<file path="src/rtl/regfile_ctrl_pkg.sv">
// Shared types and constants for the register-file port controller.
package regfile_ctrl_pkg;

  typedef enum logic [1:0] {INIT, IDLE, WAIT, ACK} rfc_state_t;

  localparam logic [4:0] XZR       = 5'd31;
  localparam logic [4:0] LAST_INIT = 5'd30;

endpackage

</file>
<file path="src/rtl/regfile_port_ctrl_if.sv">
// Pipeline, debug and regfile-side signals of the write port / read port 2 controller.
interface regfile_port_ctrl_if #(
  parameter int DW = 64,
  parameter int AW = 5
);

  logic          wb_en;
  logic [AW-1:0] wb_addr;
  logic [DW-1:0] wb_data;
  logic          rd2_free;
  logic [DW-1:0] rf_D2;

  logic          dbg_req;
  logic          dbg_we;
  logic [AW-1:0] dbg_addr;
  logic [DW-1:0] dbg_wdata;
  logic          dbg_ack;
  logic [DW-1:0] dbg_rdata;
  logic          dbg_stall_req;
  logic          init_busy;

  logic          rf_RegWrite;
  logic [AW-1:0] rf_Rd_write;
  logic [DW-1:0] rf_RegDataIn;
  logic          rf_rd2_ovr;
  logic [AW-1:0] rf_rd2_addr;

  modport slave (
    input  wb_en, wb_addr, wb_data, rd2_free, rf_D2,
    input  dbg_req, dbg_we, dbg_addr, dbg_wdata,
    output dbg_ack, dbg_rdata, dbg_stall_req, init_busy,
    output rf_RegWrite, rf_Rd_write, rf_RegDataIn, rf_rd2_ovr, rf_rd2_addr
  );

  modport master (
    output wb_en, wb_addr, wb_data, rd2_free, rf_D2,
    output dbg_req, dbg_we, dbg_addr, dbg_wdata,
    input  dbg_ack, dbg_rdata, dbg_stall_req, init_busy,
    input  rf_RegWrite, rf_Rd_write, rf_RegDataIn, rf_rd2_ovr, rf_rd2_addr
  );

endinterface

</file>
<file path="src/rtl/sat_counter.sv">
// Saturating up-counter with synchronous clear and an at-maximum flag.
module sat_counter #(
  parameter int          W   = 4,
  parameter int unsigned MAX = 15
) (
  input  logic         clk,
  input  logic         reset_n,
  input  logic         clr,
  input  logic         en,
  output logic [W-1:0] cnt,
  output logic         at_max
);

  assign at_max = (cnt == W'(MAX));

  always_ff @(posedge clk or negedge reset_n) begin
    if (!reset_n) begin
      cnt <= '0;
    end else if (clr) begin
      cnt <= '0;
    end else if (en && !at_max) begin
      cnt <= cnt + 1'b1;
    end
  end

endmodule

</file>
<file path="src/rtl/regfile_port_ctrl.sv">
// Write-port / read-port-2 sequencer: post-reset clear sweep, then writeback-priority
// sharing of the write port with a debug port, and opportunistic debug reads on port 2.
module regfile_port_ctrl
  import regfile_ctrl_pkg::*;
#(
  parameter int          DW        = 64,
  parameter int          AW        = 5,
  parameter bit          INIT_ZERO = 1'b1,
  parameter int unsigned MAX_WAIT  = 15
) (
  input  logic                clk,
  input  logic                reset_n,
  regfile_port_ctrl_if.slave  bus
);

  localparam int CW = $clog2(MAX_WAIT + 1);
  localparam rfc_state_t RST_STATE = INIT_ZERO ? INIT : IDLE;

  rfc_state_t    state, state_nx;
  logic [AW-1:0] init_idx;
  logic [CW-1:0] wait_cnt;
  logic          wait_at_max;
  logic          active, svc_ok, svc_now, rd_now;
  logic          cnt_en, cnt_clr, stall_set;

  always_comb begin
    active    = (state == IDLE) || (state == WAIT);
    svc_ok    = bus.dbg_we ? !bus.wb_en : bus.rd2_free;
    svc_now   = active && bus.dbg_req && svc_ok;
    rd_now    = svc_now && !bus.dbg_we;
    cnt_en    = (state == WAIT) && bus.dbg_req && !svc_ok;
    cnt_clr   = svc_now || (state == ACK) || ((state == WAIT) && !bus.dbg_req);
    stall_set = cnt_en && (wait_at_max || (wait_cnt == CW'(MAX_WAIT - 1)));
  end

  sat_counter #(
    .W   (CW),
    .MAX (MAX_WAIT)
  ) u_wait_cnt (
    .clk     (clk),
    .reset_n (reset_n),
    .clr     (cnt_clr),
    .en      (cnt_en),
    .cnt     (wait_cnt),
    .at_max  (wait_at_max)
  );

  always_comb begin
    state_nx         = state;
    bus.rf_RegWrite  = 1'b0;
    bus.rf_Rd_write  = '0;
    bus.rf_RegDataIn = '0;
    bus.rf_rd2_ovr   = 1'b0;
    bus.rf_rd2_addr  = '0;

    if (state == INIT) begin
      bus.rf_RegWrite = 1'b1;
      bus.rf_Rd_write = init_idx;
      if (init_idx == AW'(LAST_INIT)) state_nx = IDLE;
    end else begin
      // Writeback owns the port in every post-init state, ACK included.
      if (bus.wb_en) begin
        bus.rf_RegWrite  = (bus.wb_addr != AW'(XZR));
        bus.rf_Rd_write  = bus.wb_addr;
        bus.rf_RegDataIn = bus.wb_data;
      end else if (svc_now && bus.dbg_we) begin
        bus.rf_RegWrite  = (bus.dbg_addr != AW'(XZR));
        bus.rf_Rd_write  = bus.dbg_addr;
        bus.rf_RegDataIn = bus.dbg_wdata;
      end
      if (rd_now) begin
        bus.rf_rd2_ovr  = 1'b1;
        bus.rf_rd2_addr = bus.dbg_addr;
      end

      if (state == ACK)        state_nx = IDLE;
      else if (svc_now)        state_nx = ACK;
      else if (bus.dbg_req)    state_nx = WAIT;
      else                     state_nx = IDLE;
    end
  end

  always_ff @(posedge clk or negedge reset_n) begin
    if (!reset_n) begin
      state             <= RST_STATE;
      init_idx          <= '0;
      bus.init_busy     <= INIT_ZERO;
      bus.dbg_ack       <= 1'b0;
      bus.dbg_rdata     <= '0;
      bus.dbg_stall_req <= 1'b0;
    end else begin
      state         <= state_nx;
      bus.init_busy <= (state_nx == INIT);
      bus.dbg_ack   <= (state_nx == ACK);
      if (state == INIT) init_idx <= init_idx + 1'b1;
      if (rd_now) bus.dbg_rdata <= (bus.dbg_addr == AW'(XZR)) ? '0 : bus.rf_D2;
      if (cnt_clr)        bus.dbg_stall_req <= 1'b0;
      else if (stall_set) bus.dbg_stall_req <= 1'b1;
    end
  end

endmodule

</file>
<file path="src/flat_wrapper.sv">
// flat-port wrapper written by rule: the top's interface ports become plain ports
module regfile_port_ctrl_flat import regfile_ctrl_pkg::*;
#(
  parameter int          DW        = 64,
  parameter int          AW        = 5,
  parameter bit          INIT_ZERO = 1'b1,
  parameter int unsigned MAX_WAIT  = 15
)
  (clk, reset_n, bus_wb_en, bus_wb_addr, bus_wb_data, bus_rd2_free, bus_rf_D2, bus_dbg_req, bus_dbg_we, bus_dbg_addr, bus_dbg_wdata, bus_dbg_ack, bus_dbg_rdata, bus_dbg_stall_req, bus_init_busy, bus_rf_RegWrite, bus_rf_Rd_write, bus_rf_RegDataIn, bus_rf_rd2_ovr, bus_rf_rd2_addr);
  regfile_port_ctrl_if #(.DW(DW), .AW(AW)) bus_i ();
  input  logic clk;
  input  logic reset_n;
  input wire logic [$bits(bus_i.wb_en)-1:0] bus_wb_en;
  input wire logic [$bits(bus_i.wb_addr)-1:0] bus_wb_addr;
  input wire logic [$bits(bus_i.wb_data)-1:0] bus_wb_data;
  input wire logic [$bits(bus_i.rd2_free)-1:0] bus_rd2_free;
  input wire logic [$bits(bus_i.rf_D2)-1:0] bus_rf_D2;
  input wire logic [$bits(bus_i.dbg_req)-1:0] bus_dbg_req;
  input wire logic [$bits(bus_i.dbg_we)-1:0] bus_dbg_we;
  input wire logic [$bits(bus_i.dbg_addr)-1:0] bus_dbg_addr;
  input wire logic [$bits(bus_i.dbg_wdata)-1:0] bus_dbg_wdata;
  output wire logic [$bits(bus_i.dbg_ack)-1:0] bus_dbg_ack;
  output wire logic [$bits(bus_i.dbg_rdata)-1:0] bus_dbg_rdata;
  output wire logic [$bits(bus_i.dbg_stall_req)-1:0] bus_dbg_stall_req;
  output wire logic [$bits(bus_i.init_busy)-1:0] bus_init_busy;
  output wire logic [$bits(bus_i.rf_RegWrite)-1:0] bus_rf_RegWrite;
  output wire logic [$bits(bus_i.rf_Rd_write)-1:0] bus_rf_Rd_write;
  output wire logic [$bits(bus_i.rf_RegDataIn)-1:0] bus_rf_RegDataIn;
  output wire logic [$bits(bus_i.rf_rd2_ovr)-1:0] bus_rf_rd2_ovr;
  output wire logic [$bits(bus_i.rf_rd2_addr)-1:0] bus_rf_rd2_addr;
  assign bus_i.wb_en = bus_wb_en;
  assign bus_i.wb_addr = bus_wb_addr;
  assign bus_i.wb_data = bus_wb_data;
  assign bus_i.rd2_free = bus_rd2_free;
  assign bus_i.rf_D2 = bus_rf_D2;
  assign bus_i.dbg_req = bus_dbg_req;
  assign bus_i.dbg_we = bus_dbg_we;
  assign bus_i.dbg_addr = bus_dbg_addr;
  assign bus_i.dbg_wdata = bus_dbg_wdata;
  assign bus_dbg_ack = bus_i.dbg_ack;
  assign bus_dbg_rdata = bus_i.dbg_rdata;
  assign bus_dbg_stall_req = bus_i.dbg_stall_req;
  assign bus_init_busy = bus_i.init_busy;
  assign bus_rf_RegWrite = bus_i.rf_RegWrite;
  assign bus_rf_Rd_write = bus_i.rf_Rd_write;
  assign bus_rf_RegDataIn = bus_i.rf_RegDataIn;
  assign bus_rf_rd2_ovr = bus_i.rf_rd2_ovr;
  assign bus_rf_rd2_addr = bus_i.rf_rd2_addr;
  regfile_port_ctrl #(.DW(DW), .AW(AW), .INIT_ZERO(INIT_ZERO), .MAX_WAIT(MAX_WAIT)) u_core (.clk(clk), .reset_n(reset_n), .bus(bus_i));
endmodule
</file>
<file path="config.mk">
export PLATFORM = asap7
export DESIGN_NAME = regfile_port_ctrl_flat
export DESIGN_NICKNAME = d
export VERILOG_FILES = /design/src/rtl/regfile_ctrl_pkg.sv /design/src/rtl/regfile_port_ctrl_if.sv /design/src/rtl/sat_counter.sv /design/src/rtl/regfile_port_ctrl.sv /design/src/flat_wrapper.sv
export SDC_FILE = /design/constraint.sdc
export NUM_CORES = 1
export LEC_CHECK = 0
export ABC_AREA = 1
export BUFFER_PORTS_ARGS = -buffer_cell BUFx2_ASAP7_75t_R
export CORE_UTILIZATION = 48
export CORNER = WC
export DETAILED_ROUTE_END_ITERATION = 7
export PLACE_DENSITY_LB_ADDON = 0.3
export SKIP_CTS_REPAIR_TIMING = 1
export SYNTH_ARGS = -nofsm -noshare
export SYNTH_HDL_FRONTEND = slang
export SYNTH_SLANG_ARGS = --single-unit
export TNS_END_PERCENT = 50
</file>
<file path="constraint.sdc">
# times in ps, capacitances in fF
create_clock -name clk -period 588 [get_ports clk]
set_input_delay 147 -clock clk [delete_from_list [all_inputs] [get_ports clk]]
set_output_delay 147 -clock clk [all_outputs]
set_load 2 [all_outputs]
</file>
=== Yosys cells after proc, flatten, opt, wreduce, memory -nomap -nowiden ===
Cells that the tools add are included.
W data, S select, Z words.

* Flip-flop bits (word level): 78
* Input port bits: 208
* Output and inout bits: 143
* Logic and storage cells: 65

* $add $sub $neg: 2
* Eq/ne operators: 10
* Mux-type cells: 24
* Reduce and logical (&&, ||, !) cells: 22

{| class="wikitable"
|+ Operator list
! kind !! count
|-
| $mux W64 || 4
|-
| $mux W5 || 5
|-
| $eq A5 B5 Y1 const B || 2
|-
| $mux W2 || 5
|-
| $ne A5 B5 Y1 const B || 2
|-
| $logic_and A1 B1 Y1 || 9
|-
| $eq A4 B4 Y1 const B || 2
|-
| $mux W1 || 8
|-
| $mux W4 || 2
|-
| $eq A2 B2 Y1 const B || 3
|-
| $add A5 B1 Y5 const B || 1
|-
| $logic_not A1 Y1 || 5
|-
| $add A4 B1 Y4 const B || 1
|-
| $logic_not A2 Y1 || 2
|-
| $logic_or A1 B1 Y1 || 4
|-
| $reduce_bool A2 Y1 || 2
|-
| $eq A2 B1 Y1 const B || 1
|}

=== Longest topological paths before layout ===
Gate-level depths: netlist of the first run.

* Depth in word-level cells: 8
* Depth in mapped cells: 8
* Depth with buffers taken out: 6

=== Modules after synthesis ===
From an unflattened synthesis of the first run, not the netlist that was laid out.

* Cells, all modules: 694
* Area total of the unflattened synthesis: 88.340 um^2

{| class="wikitable"
|+ By module, submodules not included
! module !! times used !! cells each !! area an instance (um^2) !! sequential area each (um^2)
|-
| regfile_port_ctrl || 1 || 667 || 84.418 || 28.052
|-
| sat_counter || 1 || 27 || 3.922 || 1.516
|}

=== Worst setup path before layout of the first run ===
OpenSTA, ideal clock, no wires.

* Path kind: register to output
* Start point: register u_core.state[1]
* End point: output port bus_rf_RegDataIn[13]
* Arrival time: 410.8 ps
* Required time: 441.0 ps
* Slack: 30.2 ps
* Stages on the path, launching flop included: 9
* Path buffers: 2
* Path through: DFFASRHQNx1 NAND2x2 INVx3 NOR2x2 AND2x2 BUFx6f BUFx6f NAND2x1 AOI21x1

* Longest elaborated chain between the ends: 8
* Elaborated cells on any way between the ends: 10
* Classes of those cells: eq/ne (2); mux (3); reduce/logical (5)

{| class="wikitable"
|+ Ends and longest elaborated chain
! element !! line !! RTL
|-
| start, declared || regfile_port_ctrl.sv:19 || <nowiki>rfc_state_t state, state_nx;</nowiki>
|-
| start signal, assigned || regfile_port_ctrl.sv:92 || <nowiki>state <= state_nx;</nowiki>
|-
| $eq A2 B1 Y1 or $eq A2 B2 Y1 (tied branches) || regfile_port_ctrl.sv:27 || <nowiki>active = (state == IDLE) || (state == WAIT);</nowiki>
|-
| $logic_or A1 B1 Y1 || regfile_port_ctrl.sv:27 ||
|-
| $logic_and A1 B1 Y1 (2 in series) || regfile_port_ctrl.sv:29 || <nowiki>svc_now = active && bus.dbg_req && svc_ok;</nowiki>
|-
| $logic_and A1 B1 Y1 || regfile_port_ctrl.sv:66 || <nowiki>end else if (svc_now && bus.dbg_we) begin</nowiki>
|-
| $mux W64 || regfile_port_ctrl.sv:66 ||
|-
| $mux W64 || regfile_port_ctrl.sv:62 || <nowiki>if (bus.wb_en) begin</nowiki>
|-
| $mux W64 * || regfile_port_ctrl.sv:56 || <nowiki>if (state == INIT) begin</nowiki>
|-
| end, declared || flat_wrapper.sv:28 || <nowiki>output wire logic [$bits(bus_i.rf_RegDataIn)-1:0] bus_rf_RegDataIn;</nowiki>
|}

Mark *: on every way between the ends. The rest lies on a longest branch, timed or not.

=== Final worst setup path of the first run ===
* Start point: register u_core.state[0]
* End point: output port bus_rf_RegDataIn[0]

Same word-level chain as after synthesis.

==> impl_metrics.prom, run 1 <==
# TYPE chip_impl_metric gauge
chip_impl_metric{name="first_pass_iters",unit=""} 4
chip_impl_metric{name="wl_per_cell",unit="um"} 1.91
chip_impl_info{name="failed_checks",value="setup timing"} 1
chip_impl_metric{name="boundaryPins",unit=""} 351
chip_impl_metric{name="place.port_buffers",unit=""} 350
chip_impl_metric{name="cellPowerDensity",unit="nW/um^2"} 6090
chip_impl_metric{name="ant_nets",unit=""} 0
chip_impl_metric{name="synth_seq_area_share",unit=""} 0.352
chip_impl_info{name="critical_path.endpoint_type",value="output pin"} 1
chip_impl_metric{name="power_frac_comb",unit=""} 0.606
chip_impl_metric{name="core_area",unit="um^2"} 171
chip_impl_metric{name="start_util",unit=""} 0.492
chip_impl_metric{name="report.final.setup_viol",unit=""} 76
chip_impl_metric{name="max-slew-margin-rel",unit=""} 0.275
chip_impl_metric{name="cts_num_sinks",unit=""} 78
chip_impl_metric{name="drv.max_cap_violation_count",unit=""} 0
chip_impl_metric{name="wl_m4",unit="um"} 385
chip_impl_metric{name="complex_gate_fraction_of_the_synthesized_area",unit=""} 0.214
chip_impl_metric{name="routed_via_density",unit=""} 6.04
chip_impl_metric{name="clock_tree.htree_level_count",unit=""} 3
chip_impl_metric{name="syn-cell-area",unit="um^2"} 84.0
chip_impl_metric{name="p_leak",unit="nW"} 1340
chip_impl_metric{name="post-dp-hpwl",unit="um"} 1840
chip_impl_metric{name="regToRegSetupSlack",unit="ps"} 58
chip_impl_metric{name="die_w",unit="um"} 15.2
chip_impl_metric{name="layout_worst_path_cycle_share",unit=""} 1.04
chip_impl_metric{name="sequentialPowerShare",unit=""} 0.294
chip_impl_metric{name="p_int",unit="mW"} 0.410
chip_impl_info{name="r2r-end",value="u_core.bus.dbg_rdata[19]"} 1
chip_impl_metric{name="synthSimpleGateAreaFrac",unit=""} 0.334
chip_impl_metric{name="max_slew.worst_pin.slew",unit="ps"} 232
chip_impl_metric{name="worstRegToRegCells",unit=""} 9
chip_impl_metric{name="grt_max_degree",unit=""} 64
chip_impl_metric{name="post-synth-top-area-fraction",unit=""} 0.352
chip_impl_info{name="clock_tree_from_tritoncts",value="done"} 1
chip_impl_metric{name="layout_min_cycle_time",unit="ps"} 612
chip_impl_metric{name="ir_drop",unit="uV"} 1810
chip_impl_metric{name="detailed_routing_wirelength_on_m2",unit="um"} 710
chip_impl_metric{name="gr-usage-all-layers",unit=""} 0.115
chip_impl_metric{name="syn_avg_cell_area",unit="um^2"} 0.125
chip_impl_metric{name="adder_cell_area_share_of_the_yosys_netlist",unit=""} 0
chip_impl_info{name="worstSetupStartpointType",value="flip-flop"} 1
chip_impl_metric{name="max_clk_rate",unit="MHz"} 1630
chip_impl_metric{name="cp_data_arrival_time",unit="ps"} 465
chip_impl_metric{name="finalClockSkew",unit="ps"} 7.43
chip_impl_metric{name="design.die.area",unit="um^2"} 232
chip_impl_info{name="min-delay-path-class",value="in -> async"} 1
chip_impl_metric{name="crit_required",unit="ps"} 441
chip_impl_metric{name="fin_total_pwr",unit="mW"} 0.730
chip_impl_metric{name="gr-total-overflow",unit=""} 0
chip_impl_info{name="maxUsedRoutingLayer",value="M5"} 1
chip_impl_metric{name="post_synth_xor_area_fraction",unit=""} 0.00955
chip_impl_info{name="rsz0062_at_grt",value="yes"} 1
chip_impl_metric{name="ys_ff_latch",unit=""} 78
chip_impl_metric{name="dieHeight",unit="um"} 15.2
chip_impl_info{name="cts.root.buffer_cell",value="BUFx4"} 1
chip_impl_metric{name="cts_max_path_buffers",unit=""} 2
chip_impl_metric{name="crit_path_max_fanout",unit=""} 7
chip_impl_info{name="synth_top_cell_by_area",value="DFFASRHQNx1"} 1
chip_impl_metric{name="final_layout_size_suffix_gt1_frac",unit=""} 0.390
chip_impl_info{name="synthTopCellsByArea",value="DFFASRHQNx1 (35%), NAND2x1 (27%), AOI21x1 (10%), OAI21x1 (9.6%), INVx1 (4.2%)"} 1
chip_impl_metric{name="first_iter_violations",unit=""} 142
chip_impl_metric{name="grt_pass1_vias",unit=""} 6943
chip_impl_metric{name="routed_wl",unit="um"} 2290
chip_impl_metric{name="post_route_drc",unit=""} 0
chip_impl_metric{name="fin_ws",unit="ps"} -24.0
chip_impl_metric{name="routability_congestion_estimate",unit=""} 0.602
chip_impl_metric{name="power.share.clock",unit=""} 0.100
chip_impl_metric{name="floorplan.rows",unit=""} 48
chip_impl_metric{name="fin_hold_ws",unit="ps"} 72.9
chip_impl_metric{name="numCtsBuffers",unit=""} 9
chip_impl_metric{name="clk_latency",unit="ps"} 94
chip_impl_metric{name="area_growth_syn_to_layout",unit="%"} 42.8
chip_impl_info{name="main_combinational_cell_family_by_area_after_synthesis",value="simple AND/OR/NAND/NOR gates"} 1
chip_impl_metric{name="netlist-cell-type-count",unit=""} 25
chip_impl_metric{name="p_switching",unit="mW"} 0.319
chip_impl_metric{name="timing.final.hold_violations",unit=""} 0
chip_impl_info{name="worstReg2RegStart",value="u_core.state[0]"} 1
chip_impl_metric{name="final_max_slew_viol_count",unit=""} 0
chip_impl_metric{name="m3_length",unit="um"} 990
chip_impl_metric{name="synth_cells",unit=""} 673
chip_impl_metric{name="yosys_warnings",unit=""} 1
chip_impl_metric{name="clk_pin_slew_worst_paths",unit="ps"} 37
chip_impl_metric{name="final_net_count",unit=""} 1311
chip_impl_metric{name="finish.utilization",unit=""} 0.702
chip_impl_metric{name="route.vias.total",unit=""} 7271
chip_impl_info{name="critPathKind",value="reg -> out"} 1
chip_impl_metric{name="insertedDiodeCount",unit=""} 0
chip_impl_info{name="outcome",value="complete, but fails checks"} 1
chip_impl_metric{name="final.fill_count",unit=""} 930
chip_impl_metric{name="swShare",unit=""} 0.437
chip_impl_metric{name="grt_first_pass_wirelength",unit="um"} 3400
placed cells by master, fill, tap and decap left out:
master and n:
INVx4 2, AND2x4 1, BUFx3 66, OR3x1 1, AOI211x1 1, AOI22x1 5, NAND3x1 10, NOR2x2 1
INVx6 1, INVx3 3, AND2x6 1, AND2x2 10, BUFx12f 8, TIEHIx1 78, BUFx5 1, INVx1 80
AND4x1 1, AND3x1 4, OAI21x1 69, XOR2x2 5, NOR2x1 15, BUFx2 297, DFFASRHQNx1 78, BUFx8 1
NOR3x1 2, OA21x2 3, INVx2 1, BUFx4 11, AO21x1 2, BUFx6f 8, BUFx4f 4, AOI21x1 73
NAND2x2 8, NAND2x1 256
how the worst max path moves through the flow:
stage	from	end	slack, ps	cells past startpoint
after floorplan	u_core.state[1]	bus_rf_RegDataIn[13]	30	8
after global placement	bus_dbg_req	bus_rf_RegDataIn[42]	29	8
after detailed placement	bus_dbg_req	bus_rf_RegWrite	26	8
after CTS	u_core.state[0]	bus_rf_RegDataIn[36]	-69	6
after global routing	u_core.state[0]	bus_rf_Rd_write[4]	-40	7
final	u_core.state[0]	bus_rf_RegDataIn[0]	-24	8
critical path: stages, from the launching register on:
cell and delay, ps:
DFFASRHQNx1 122, NAND2x2 41, INVx4 21, NOR2x2 23, AND2x6 50, BUFx6f 38
NAND2x1 16, AOI21x1 18, BUFx2 38
cell families (layout without fill, tap and decap cells):
logic type                Yosys count  after routing
xor gates and xnor gates            5              5
buffers and inverters             127            483
AOI/OAI and AO/OA                 153            153
other                               1             78
and+or+nand+nor                   309            310
DFF                                78             78
stage by stage:
| step | setup slack, ps | cell area (um^2) | TNS, ps | std cells |
|---|---|---|---|---|
| global route | -40.1 | 120 | -2601 | 1203 |
| detailed placement | 26.1 | 114 | 0 | 1177 |
| CTS | -68.7 | 116 | -4410 | 1192 |
| finish | -24.0 | 120 | -1227 | 1203 |
| global placement | 29.0 | 114 | 0 | 1177 |
| floorplan | 30.2 | 87.3 | 0 | 750 |
final cells by class:
class / count / area, um^2 / area share
Multi-Input combinational cell: 468 / 47.4 / 0.396
Tap cell: 96 / 2.80 / 0.0234
Sequential cell: 78 / 29.6 / 0.247
Timing Repair Buffer: 386 / 31.5 / 0.263
Clock buffer: 10 / 1.09 / 0.00912
Tie cell: 78 / 3.41 / 0.0285
Clock inverter: 5 / 0.423 / 0.00353
Inverter: 82 / 3.65 / 0.0304
power groups by stage:
stage / registers [mW] / clock network, mW / logic (mW)
after floorplan: 0.216 / 0 / 0.284
after global placement: 0.217 / 0 / 0.416
after detailed placement: 0.219 / 0 / 0.419
after CTS: 0.215 / 0.0736 / 0.421
after global routing: 0.217 / 0.0776 / 0.465
final: 0.214 / 0.0731 / 0.443
state kept, by name, summed over array words and instances, names as in the netlist:
signal                    count
u_core.u_wait_cnt.cnt         4
u_core.bus.dbg_stall_req      1
u_core.bus.dbg_rdata         64
u_core.state                  2
u_core.bus.dbg_ack            1
u_core.init_idx               5
u_core.bus.init_busy          1
cells in the mapped netlist:
cell type,n
AOI22x1,5
DFFASRHQNx1,78
OAI21x1,69
NOR2x1,15
TIEHIx1,1
NAND2x2,1
NAND2x1,263
NOR2x2,1
INVx2,1
INVx3,1
AOI21x1,73
NAND3x1,10
INVx1,80
AND2x2,11
BUFx3,14
NOR3x1,2
AOI211x1,1
OR3x1,1
BUFx6f,6
BUFx2,25
OA21x2,3
AO21x1,2
AND3x1,4
AND4x1,1
XOR2x2,5
metal layers:
layer  GRT usage  up-vias
M3         0.202      550
M6             0        0
M4        0.0783      206
M7             0        -
M5        0.0651        0
M2         0.229     3661
M1             -     2854
Note: power is estimated with default switching activity, not from simulation.
==> run 2: changes to the inputs <==
--- a/config.mk
+++ b/config.mk
@@ -7,7 +7,7 @@
 export LEC_CHECK = 0
 export ABC_AREA = 1
 export BUFFER_PORTS_ARGS = -buffer_cell BUFx2_ASAP7_75t_R
-export CORE_UTILIZATION = 48
+export CORE_UTILIZATION = 45
 export CORNER = WC
 export DETAILED_ROUTE_END_ITERATION = 7
 export PLACE_DENSITY_LB_ADDON = 0.3
==> impl_metrics.prom, run 2 (synthesis results as in run 1) <==
# TYPE chip_impl_metric gauge
chip_impl_metric{name="number_of_gates_on_the_worst_path_with_buffers_counted",unit=""} 7
chip_impl_metric{name="m3_length",unit="um"} 959
chip_impl_info{name="rsz0062_at_grt",value="yes"} 1
chip_impl_metric{name="cp_data_arrival_time",unit="ps"} 462
chip_impl_metric{name="cp_num_buf_inv",unit=""} 2
chip_impl_metric{name="route.vias.total",unit=""} 7348
chip_impl_metric{name="place.port_buffers",unit=""} 350
chip_impl_metric{name="ant_nets",unit=""} 0
chip_impl_metric{name="routed_wl",unit="um"} 2270
chip_impl_metric{name="worstRegToRegCells",unit=""} 9
chip_impl_metric{name="post-dp-hpwl",unit="um"} 1850
chip_impl_metric{name="cts_max_path_buffers",unit=""} 2
chip_impl_metric{name="area.sequential",unit="um^2"} 29.6
chip_impl_metric{name="max-slew-margin-rel",unit=""} 0.163
chip_impl_info{name="outcome",value="complete, but fails checks"} 1
chip_impl_metric{name="max_clk_rate",unit="MHz"} 1640
chip_impl_metric{name="start_util",unit=""} 0.457
chip_impl_metric{name="wl_per_cell",unit="um"} 1.89
chip_impl_metric{name="critical_path.max_stage_delay",unit="ps"} 125
chip_impl_metric{name="ir_drop",unit="uV"} 1770
chip_impl_metric{name="routability_congestion_estimate",unit=""} 0.646
chip_impl_metric{name="dieHeight",unit="um"} 15.7
chip_impl_metric{name="wl_m4",unit="um"} 375
chip_impl_metric{name="first_iter_violations",unit=""} 92
chip_impl_metric{name="grt_pass1_vias",unit=""} 6955
chip_impl_info{name="layout.cells.most_common",value="BUFx2"} 1
chip_impl_info{name="path_delay_family",value="flip-flops"} 1
chip_impl_info{name="crit_chain",value="OAI21x1 -> NOR2x2 -> AND2x6 -> BUFx4f -> NAND2x1 -> AOI21x1 -> BUFx3"} 1
chip_impl_metric{name="layout_min_cycle_time",unit="ps"} 609
chip_impl_metric{name="core_area",unit="um^2"} 184
chip_impl_metric{name="gr-total-overflow",unit=""} 0
chip_impl_metric{name="largest_register_ffs",unit=""} 64
chip_impl_info{name="crit_path_top_delay_cell",value="DFFASRHQNx1"} 1
chip_impl_metric{name="final_net_count",unit=""} 1309
chip_impl_info{name="failed_checks",value="setup timing"} 1
chip_impl_metric{name="numCtsBuffers",unit=""} 9
chip_impl_metric{name="drv.max_cap_violation_count",unit=""} 0
chip_impl_info{name="critical_path.endpoint_type",value="output pin"} 1
chip_impl_metric{name="clk_pin_slew_worst_paths",unit="ps"} 34
chip_impl_info{name="mostFrequentLayoutCells",value="BUFx2 (301), NAND2x1 (250), INVx1 (80)"} 1
chip_impl_metric{name="p_leak",unit="nW"} 1340
chip_impl_metric{name="die_w",unit="um"} 15.7
chip_impl_info{name="worstSetupStartpointType",value="flip-flop"} 1
chip_impl_metric{name="insertedDiodeCount",unit=""} 0
chip_impl_metric{name="postLayoutCellArea",unit="um^2"} 120
chip_impl_metric{name="crit_required",unit="ps"} 441
chip_impl_metric{name="clock_tree.htree_level_count",unit=""} 3
chip_impl_metric{name="grt_max_degree",unit=""} 65
chip_impl_metric{name="routed_via_density",unit=""} 6.10
chip_impl_metric{name="cts_num_sinks",unit=""} 78
chip_impl_metric{name="design.die.area",unit="um^2"} 245
chip_impl_metric{name="gr-usage-all-layers",unit=""} 0.108
chip_impl_metric{name="boundaryPins",unit=""} 351
chip_impl_metric{name="timing.final.hold_violations",unit=""} 0
chip_impl_info{name="cts.root.buffer_cell",value="BUFx4"} 1
chip_impl_metric{name="finish.utilization",unit=""} 0.655
chip_impl_metric{name="clk_latency",unit="ps"} 93
chip_impl_info{name="critPathKind",value="reg -> out"} 1
chip_impl_metric{name="finalClockSkew",unit="ps"} 6.85
chip_impl_metric{name="fin_ws",unit="ps"} -20.7
chip_impl_info{name="clock_tree_from_tritoncts",value="done"} 1
chip_impl_metric{name="area_growth_syn_to_layout",unit="%"} 43.2
chip_impl_metric{name="detailed_routing_wirelength_on_m2",unit="um"} 718
chip_impl_metric{name="final_layout_size_suffix_gt1_frac",unit=""} 0.395
chip_impl_metric{name="grt_first_pass_wirelength",unit="um"} 3410
chip_impl_metric{name="final_max_slew_viol_count",unit=""} 0
chip_impl_metric{name="post_route_drc",unit=""} 0
chip_impl_metric{name="first_pass_iters",unit=""} 4
chip_impl_metric{name="report.final.setup_viol",unit=""} 75
chip_impl_metric{name="final.fill_count",unit=""} 1028
chip_impl_info{name="largest_registers",value="u_core.bus.dbg_rdata x64, u_core.init_idx x5, u_core.u_wait_cnt.cnt x4"} 1
chip_impl_metric{name="cellPowerDensity",unit="nW/um^2"} 6100
chip_impl_metric{name="dpl-instance-area",unit="um^2"} 114
chip_impl_info{name="min-delay-path-class",value="in -> async"} 1
chip_impl_info{name="registers.top_by_ff_count",value="u_core.bus.dbg_rdata"} 1
chip_impl_metric{name="multi_input_area",unit="um^2"} 47.8
chip_impl_metric{name="crit_path_max_fanout",unit=""} 5
chip_impl_metric{name="max_slew.worst_pin.slew",unit="ps"} 268
chip_impl_metric{name="floorplan.rows",unit=""} 50
chip_impl_metric{name="layout_worst_path_cycle_share",unit=""} 1.04
-- run 2: cell count changes in the layout (fill, tap and decap cells not counted), moves of 2 or more --
cell | previous run | this run
NAND2x1 | 256 | 250
BUFx2 | 297 | 301
BUFx3 | 66 | 61
BUFx5 | 1 | 3
BUFx4f | 4 | 1
INVx3 | 3 | 1
NAND2x2 | 8 | 14
BUFx6f | 8 | 11
-- run 2: per-layer routing --
layer,share of wire,GRT usage
M2,0.32,0.213
M3,0.42,0.182
M4,0.16,0.0791
M5,0.095,0.0681
M6,0.0013,0.00156
M7,0,0
-- run 2: per-stage QoR --
step | hold WS (ps) | cells | total power [mW] | setup TNS (ps) | worst slack, ps
after CTS | 72.2 | 1194 | 0.714 | -4300 | -71.2
after detailed placement | 88.9 | 1179 | 0.636 | 0 | 23.1
final | 71.8 | 1205 | 0.734 | -1079 | -20.7
after global routing | 68.4 | 1205 | 0.764 | -2530 | -40.1
after floorplan | 84.7 | 750 | 0.500 | 0 | 30.2
after global placement | 88.2 | 1179 | 0.633 | 0 | 26.4
-- run 2: worst register-to-register path, stage by stage (launching register included) --
cell         delay, ps
DFFASRHQNx1        125
NAND2x2             39
INVx4               21
BUFx12f             34
OR3x1               54
BUFx2               35
BUFx5               50
BUFx3               87
NAND2x1             64
OAI21x1             25
-- run 2: power by group --
group | internal [mW] | switching, mW
combinational | 0.187 | 0.253
sequential | 0.193 | 0.0215
clock | 0.0387 | 0.0399
total | 0.418 | 0.314
-- run 2: layout make-up --
cell class,count,area share
clock inverter,2,0.00145
inverter,82,0.0303
timing repair buffer,384,0.260
tap,100,0.0242
multi-input combinational,468,0.397
clock buffer,13,0.0129
tie,78,0.0284
sequential,78,0.246
-- run 2: final timing paths --
check | slack (ps) | to | from
worst max-delay path | -21 | bus_rf_RegDataIn[61] | u_core.state[1]
max in group asynchronous | 372 | u_core.bus.dbg_rdata[9] | reset_n
worst max register to register | 48 | u_core.bus.dbg_rdata[42] | u_core.state[1]
worst min-delay path | 72 | u_core.bus.dbg_rdata[24] | reset_n
min in group clk | 83 | u_core.bus.dbg_rdata[6] | bus_rf_D2[6]
worst min register to register | 89 | u_core.u_wait_cnt.cnt[3] | u_core.u_wait_cnt.cnt[3]
==> run 3: changes to the inputs <==
--- a/config.mk
+++ b/config.mk
@@ -9,10 +9,10 @@
 export BUFFER_PORTS_ARGS = -buffer_cell BUFx2_ASAP7_75t_R
 export CORE_UTILIZATION = 45
 export CORNER = WC
+export CTS_CLUSTER_DIAMETER = 15
 export DETAILED_ROUTE_END_ITERATION = 7
 export PLACE_DENSITY_LB_ADDON = 0.3
 export SKIP_CTS_REPAIR_TIMING = 1
 export SYNTH_ARGS = -nofsm -noshare
 export SYNTH_HDL_FRONTEND = slang
 export SYNTH_SLANG_ARGS = --single-unit
-export TNS_END_PERCENT = 50
==> constraint.sdc (replaced) <==
# times in ps, capacitances in fF
create_clock -name clk -period 620 [get_ports clk]
set_input_delay 155 -clock clk [delete_from_list [all_inputs] [get_ports clk]]
set_output_delay 155 -clock clk [all_outputs]
set_load 2 [all_outputs]
==> impl_metrics.prom, run 3 (synthesis results as in run 1) <==
# TYPE chip_impl_metric gauge
chip_impl_metric{name="area.sequential",unit="um^2"} 29.6
chip_impl_info{name="mostFrequentLayoutCells",value="BUFx2 (295), NAND2x1 (259), INVx1 (80)"} 1
chip_impl_metric{name="post_route_drc",unit=""} 0
chip_impl_metric{name="worstRegToRegCells",unit=""} 6
chip_impl_info{name="registers.top_by_ff_count",value="u_core.bus.dbg_rdata"} 1
chip_impl_metric{name="cellPowerDensity",unit="nW/um^2"} 5830
chip_impl_metric{name="final_layout_size_suffix_gt1_frac",unit=""} 0.385
chip_impl_metric{name="post-dp-hpwl",unit="um"} 1840
chip_impl_metric{name="finish.utilization",unit=""} 0.649
chip_impl_metric{name="core_area",unit="um^2"} 184
chip_impl_info{name="min_from",value="bus_rf_D2[50]"} 1
chip_impl_info{name="clock_tree_from_tritoncts",value="done"} 1
chip_impl_metric{name="drv.max_cap_violation_count",unit=""} 0
chip_impl_metric{name="largest_register_ffs",unit=""} 64
chip_impl_metric{name="route.vias.total",unit=""} 7238
chip_impl_metric{name="fin_hold_ws",unit="ps"} 86.2
chip_impl_metric{name="max_clk_rate",unit="MHz"} 1620
chip_impl_metric{name="grt_pass1_vias",unit=""} 7112
chip_impl_metric{name="grt_max_degree",unit=""} 65
chip_impl_metric{name="routed_via_density",unit=""} 6.02
chip_impl_metric{name="floorplan.rows",unit=""} 50
chip_impl_metric{name="die_w",unit="um"} 15.7
chip_impl_metric{name="routed_wl",unit="um"} 2290
chip_impl_metric{name="clk_latency",unit="ps"} 94
chip_impl_info{name="outcome",value="complete, no violations"} 1
chip_impl_metric{name="p_leak",unit="nW"} 1300
chip_impl_metric{name="numCtsBuffers",unit=""} 9
chip_impl_metric{name="grt_first_pass_wirelength",unit="um"} 3450
chip_impl_metric{name="clock_tree.htree_level_count",unit=""} 3
chip_impl_info{name="min-delay-path-class",value="in -> reg"} 1
chip_impl_metric{name="cts_max_path_buffers",unit=""} 2
chip_impl_metric{name="cts_num_sinks",unit=""} 78
chip_impl_metric{name="routability_congestion_estimate",unit=""} 0.638
chip_impl_metric{name="gr-total-overflow",unit=""} 0
chip_impl_metric{name="report.final.setup_viol",unit=""} 0
chip_impl_metric{name="final_max_slew_viol_count",unit=""} 0
chip_impl_metric{name="final_net_count",unit=""} 1305
chip_impl_info{name="critical_path.endpoint_type",value="output pin"} 1
chip_impl_metric{name="first_iter_violations",unit=""} 165
chip_impl_info{name="cts.root.buffer_cell",value="BUFx4"} 1
chip_impl_metric{name="insertedDiodeCount",unit=""} 0
chip_impl_metric{name="cell_count_of_the_worst_hold_path",unit=""} 3
chip_impl_info{name="layout.cells.most_common",value="BUFx2"} 1
chip_impl_metric{name="regToRegSetupSlack",unit="ps"} 112
chip_impl_metric{name="dieHeight",unit="um"} 15.7
chip_impl_info{name="worst_hold_path.endpoint",value="u_core.bus.dbg_rdata[50]"} 1
chip_impl_info{name="critPathKind",value="reg -> out"} 1
chip_impl_metric{name="finalClockSkew",unit="ps"} 6.34
chip_impl_metric{name="area_growth_syn_to_layout",unit="%"} 42.0
chip_impl_metric{name="timing.final.hold_violations",unit=""} 0
chip_impl_metric{name="clk_pin_slew_worst_paths",unit="ps"} 42
chip_impl_info{name="r2r-end",value="u_core.bus.dbg_rdata[31]"} 1
chip_impl_metric{name="max-slew-margin-rel",unit=""} 0.199
chip_impl_info{name="largest_registers",value="u_core.bus.dbg_rdata x64, u_core.init_idx x5, u_core.u_wait_cnt.cnt x4"} 1
chip_impl_metric{name="design.die.area",unit="um^2"} 245
chip_impl_metric{name="multi_input_area",unit="um^2"} 47.3
chip_impl_metric{name="gr-usage-all-layers",unit=""} 0.110
chip_impl_metric{name="ant_nets",unit=""} 0
chip_impl_metric{name="final.fill_count",unit=""} 1074
chip_impl_metric{name="postLayoutCellArea",unit="um^2"} 119
chip_impl_metric{name="first_pass_iters",unit=""} 3
chip_impl_metric{name="layout_worst_path_cycle_share",unit=""} 0.995
chip_impl_metric{name="crit_path_max_fanout",unit=""} 7
chip_impl_metric{name="ir_drop",unit="uV"} 2440
chip_impl_metric{name="start_util",unit=""} 0.457
chip_impl_metric{name="dpl-instance-area",unit="um^2"} 114
chip_impl_metric{name="crit_required",unit="ps"} 465
chip_impl_metric{name="place.port_buffers",unit=""} 350
chip_impl_metric{name="cp_data_arrival_time",unit="ps"} 462
chip_impl_metric{name="layout_min_cycle_time",unit="ps"} 617
chip_impl_info{name="rsz0062_at_grt",value="yes"} 1
chip_impl_metric{name="max_slew.worst_pin.slew",unit="ps"} 256
chip_impl_metric{name="boundaryPins",unit=""} 351
chip_impl_info{name="worstSetupStartpointType",value="flip-flop"} 1
chip_impl_info{name="worstReg2RegStart",value="u_core.state[1]"} 1
chip_impl_metric{name="wl_per_cell",unit="um"} 1.91
-- run 3: stage by stage --
step | TNS (ps) | setup slack, ps | cells | power [mW]
finish | 0 | 3.12 | 1202 | 0.695
global route | -1104 | -19.9 | 1202 | 0.725
global placement | 0 | 29.6 | 1176 | 0.599
floorplan | 0 | 51.0 | 750 | 0.474
CTS | -3019 | -49.8 | 1192 | 0.682
detailed placement | 0 | 32.4 | 1176 | 0.601
-- run 3: how the worst max path moves through the flow --
stage / from / end / slack [ps] / cells past startpoint
2_1_floorplan: bus_wb_en / bus_rf_RegDataIn[13] / 51 / 7
3_3_place_gp: bus_dbg_we / bus_rf_RegDataIn[45] / 30 / 8
3_5_place_dp: bus_dbg_we / bus_rf_RegDataIn[45] / 32 / 8
4_1_cts: u_core.state[1] / bus_rf_RegDataIn[43] / -50 / 8
5_1_grt: u_core.state[0] / bus_rf_Rd_write[1] / -20 / 7
6_report: u_core.state[0] / bus_rf_RegDataIn[61] / 3 / 8
-- run 3: area by class of cell --
type | instances | share of cell area
repair buffers | 380 | 0.254
inverters | 82 | 0.0306
clock inverters | 4 | 0.00538
clock buffers | 12 | 0.0124
flip-flops and latches | 78 | 0.248
well taps | 100 | 0.0245
tie cells | 78 | 0.0286
multi-input cells | 468 | 0.396
-- run 3: routing by layer --
| layer | vias up | wire, um | global-route usage |
|---|---|---|---|
| M7 | - | 0 | 0 |
| M6 | 0 | 0 | 0 |
| M5 | 0 | 204 | 0.0631 |
| M4 | 196 | 375 | 0.0781 |
| M3 | 523 | 995 | 0.188 |
| M2 | 3676 | 715 | 0.218 |
| M1 | 2843 | - | - |
-- run 3: power by group --
group          internal (mW)  total, mW  switching (mW)
registers              0.183      0.203          0.0204
logic                  0.173      0.411           0.237
clock network         0.0378     0.0816          0.0437
total                  0.393      0.695           0.301
-- run 3: worst max-delay path, stage by stage (launching register included) --
cell and delay (ps):
DFFASRHQNx1 120, NAND2x2 40, INVx4 24, NOR2x2 23, AND2x4 49, BUFx12f 35, NAND2x1 18, AOI21x1 19
BUFx3 36
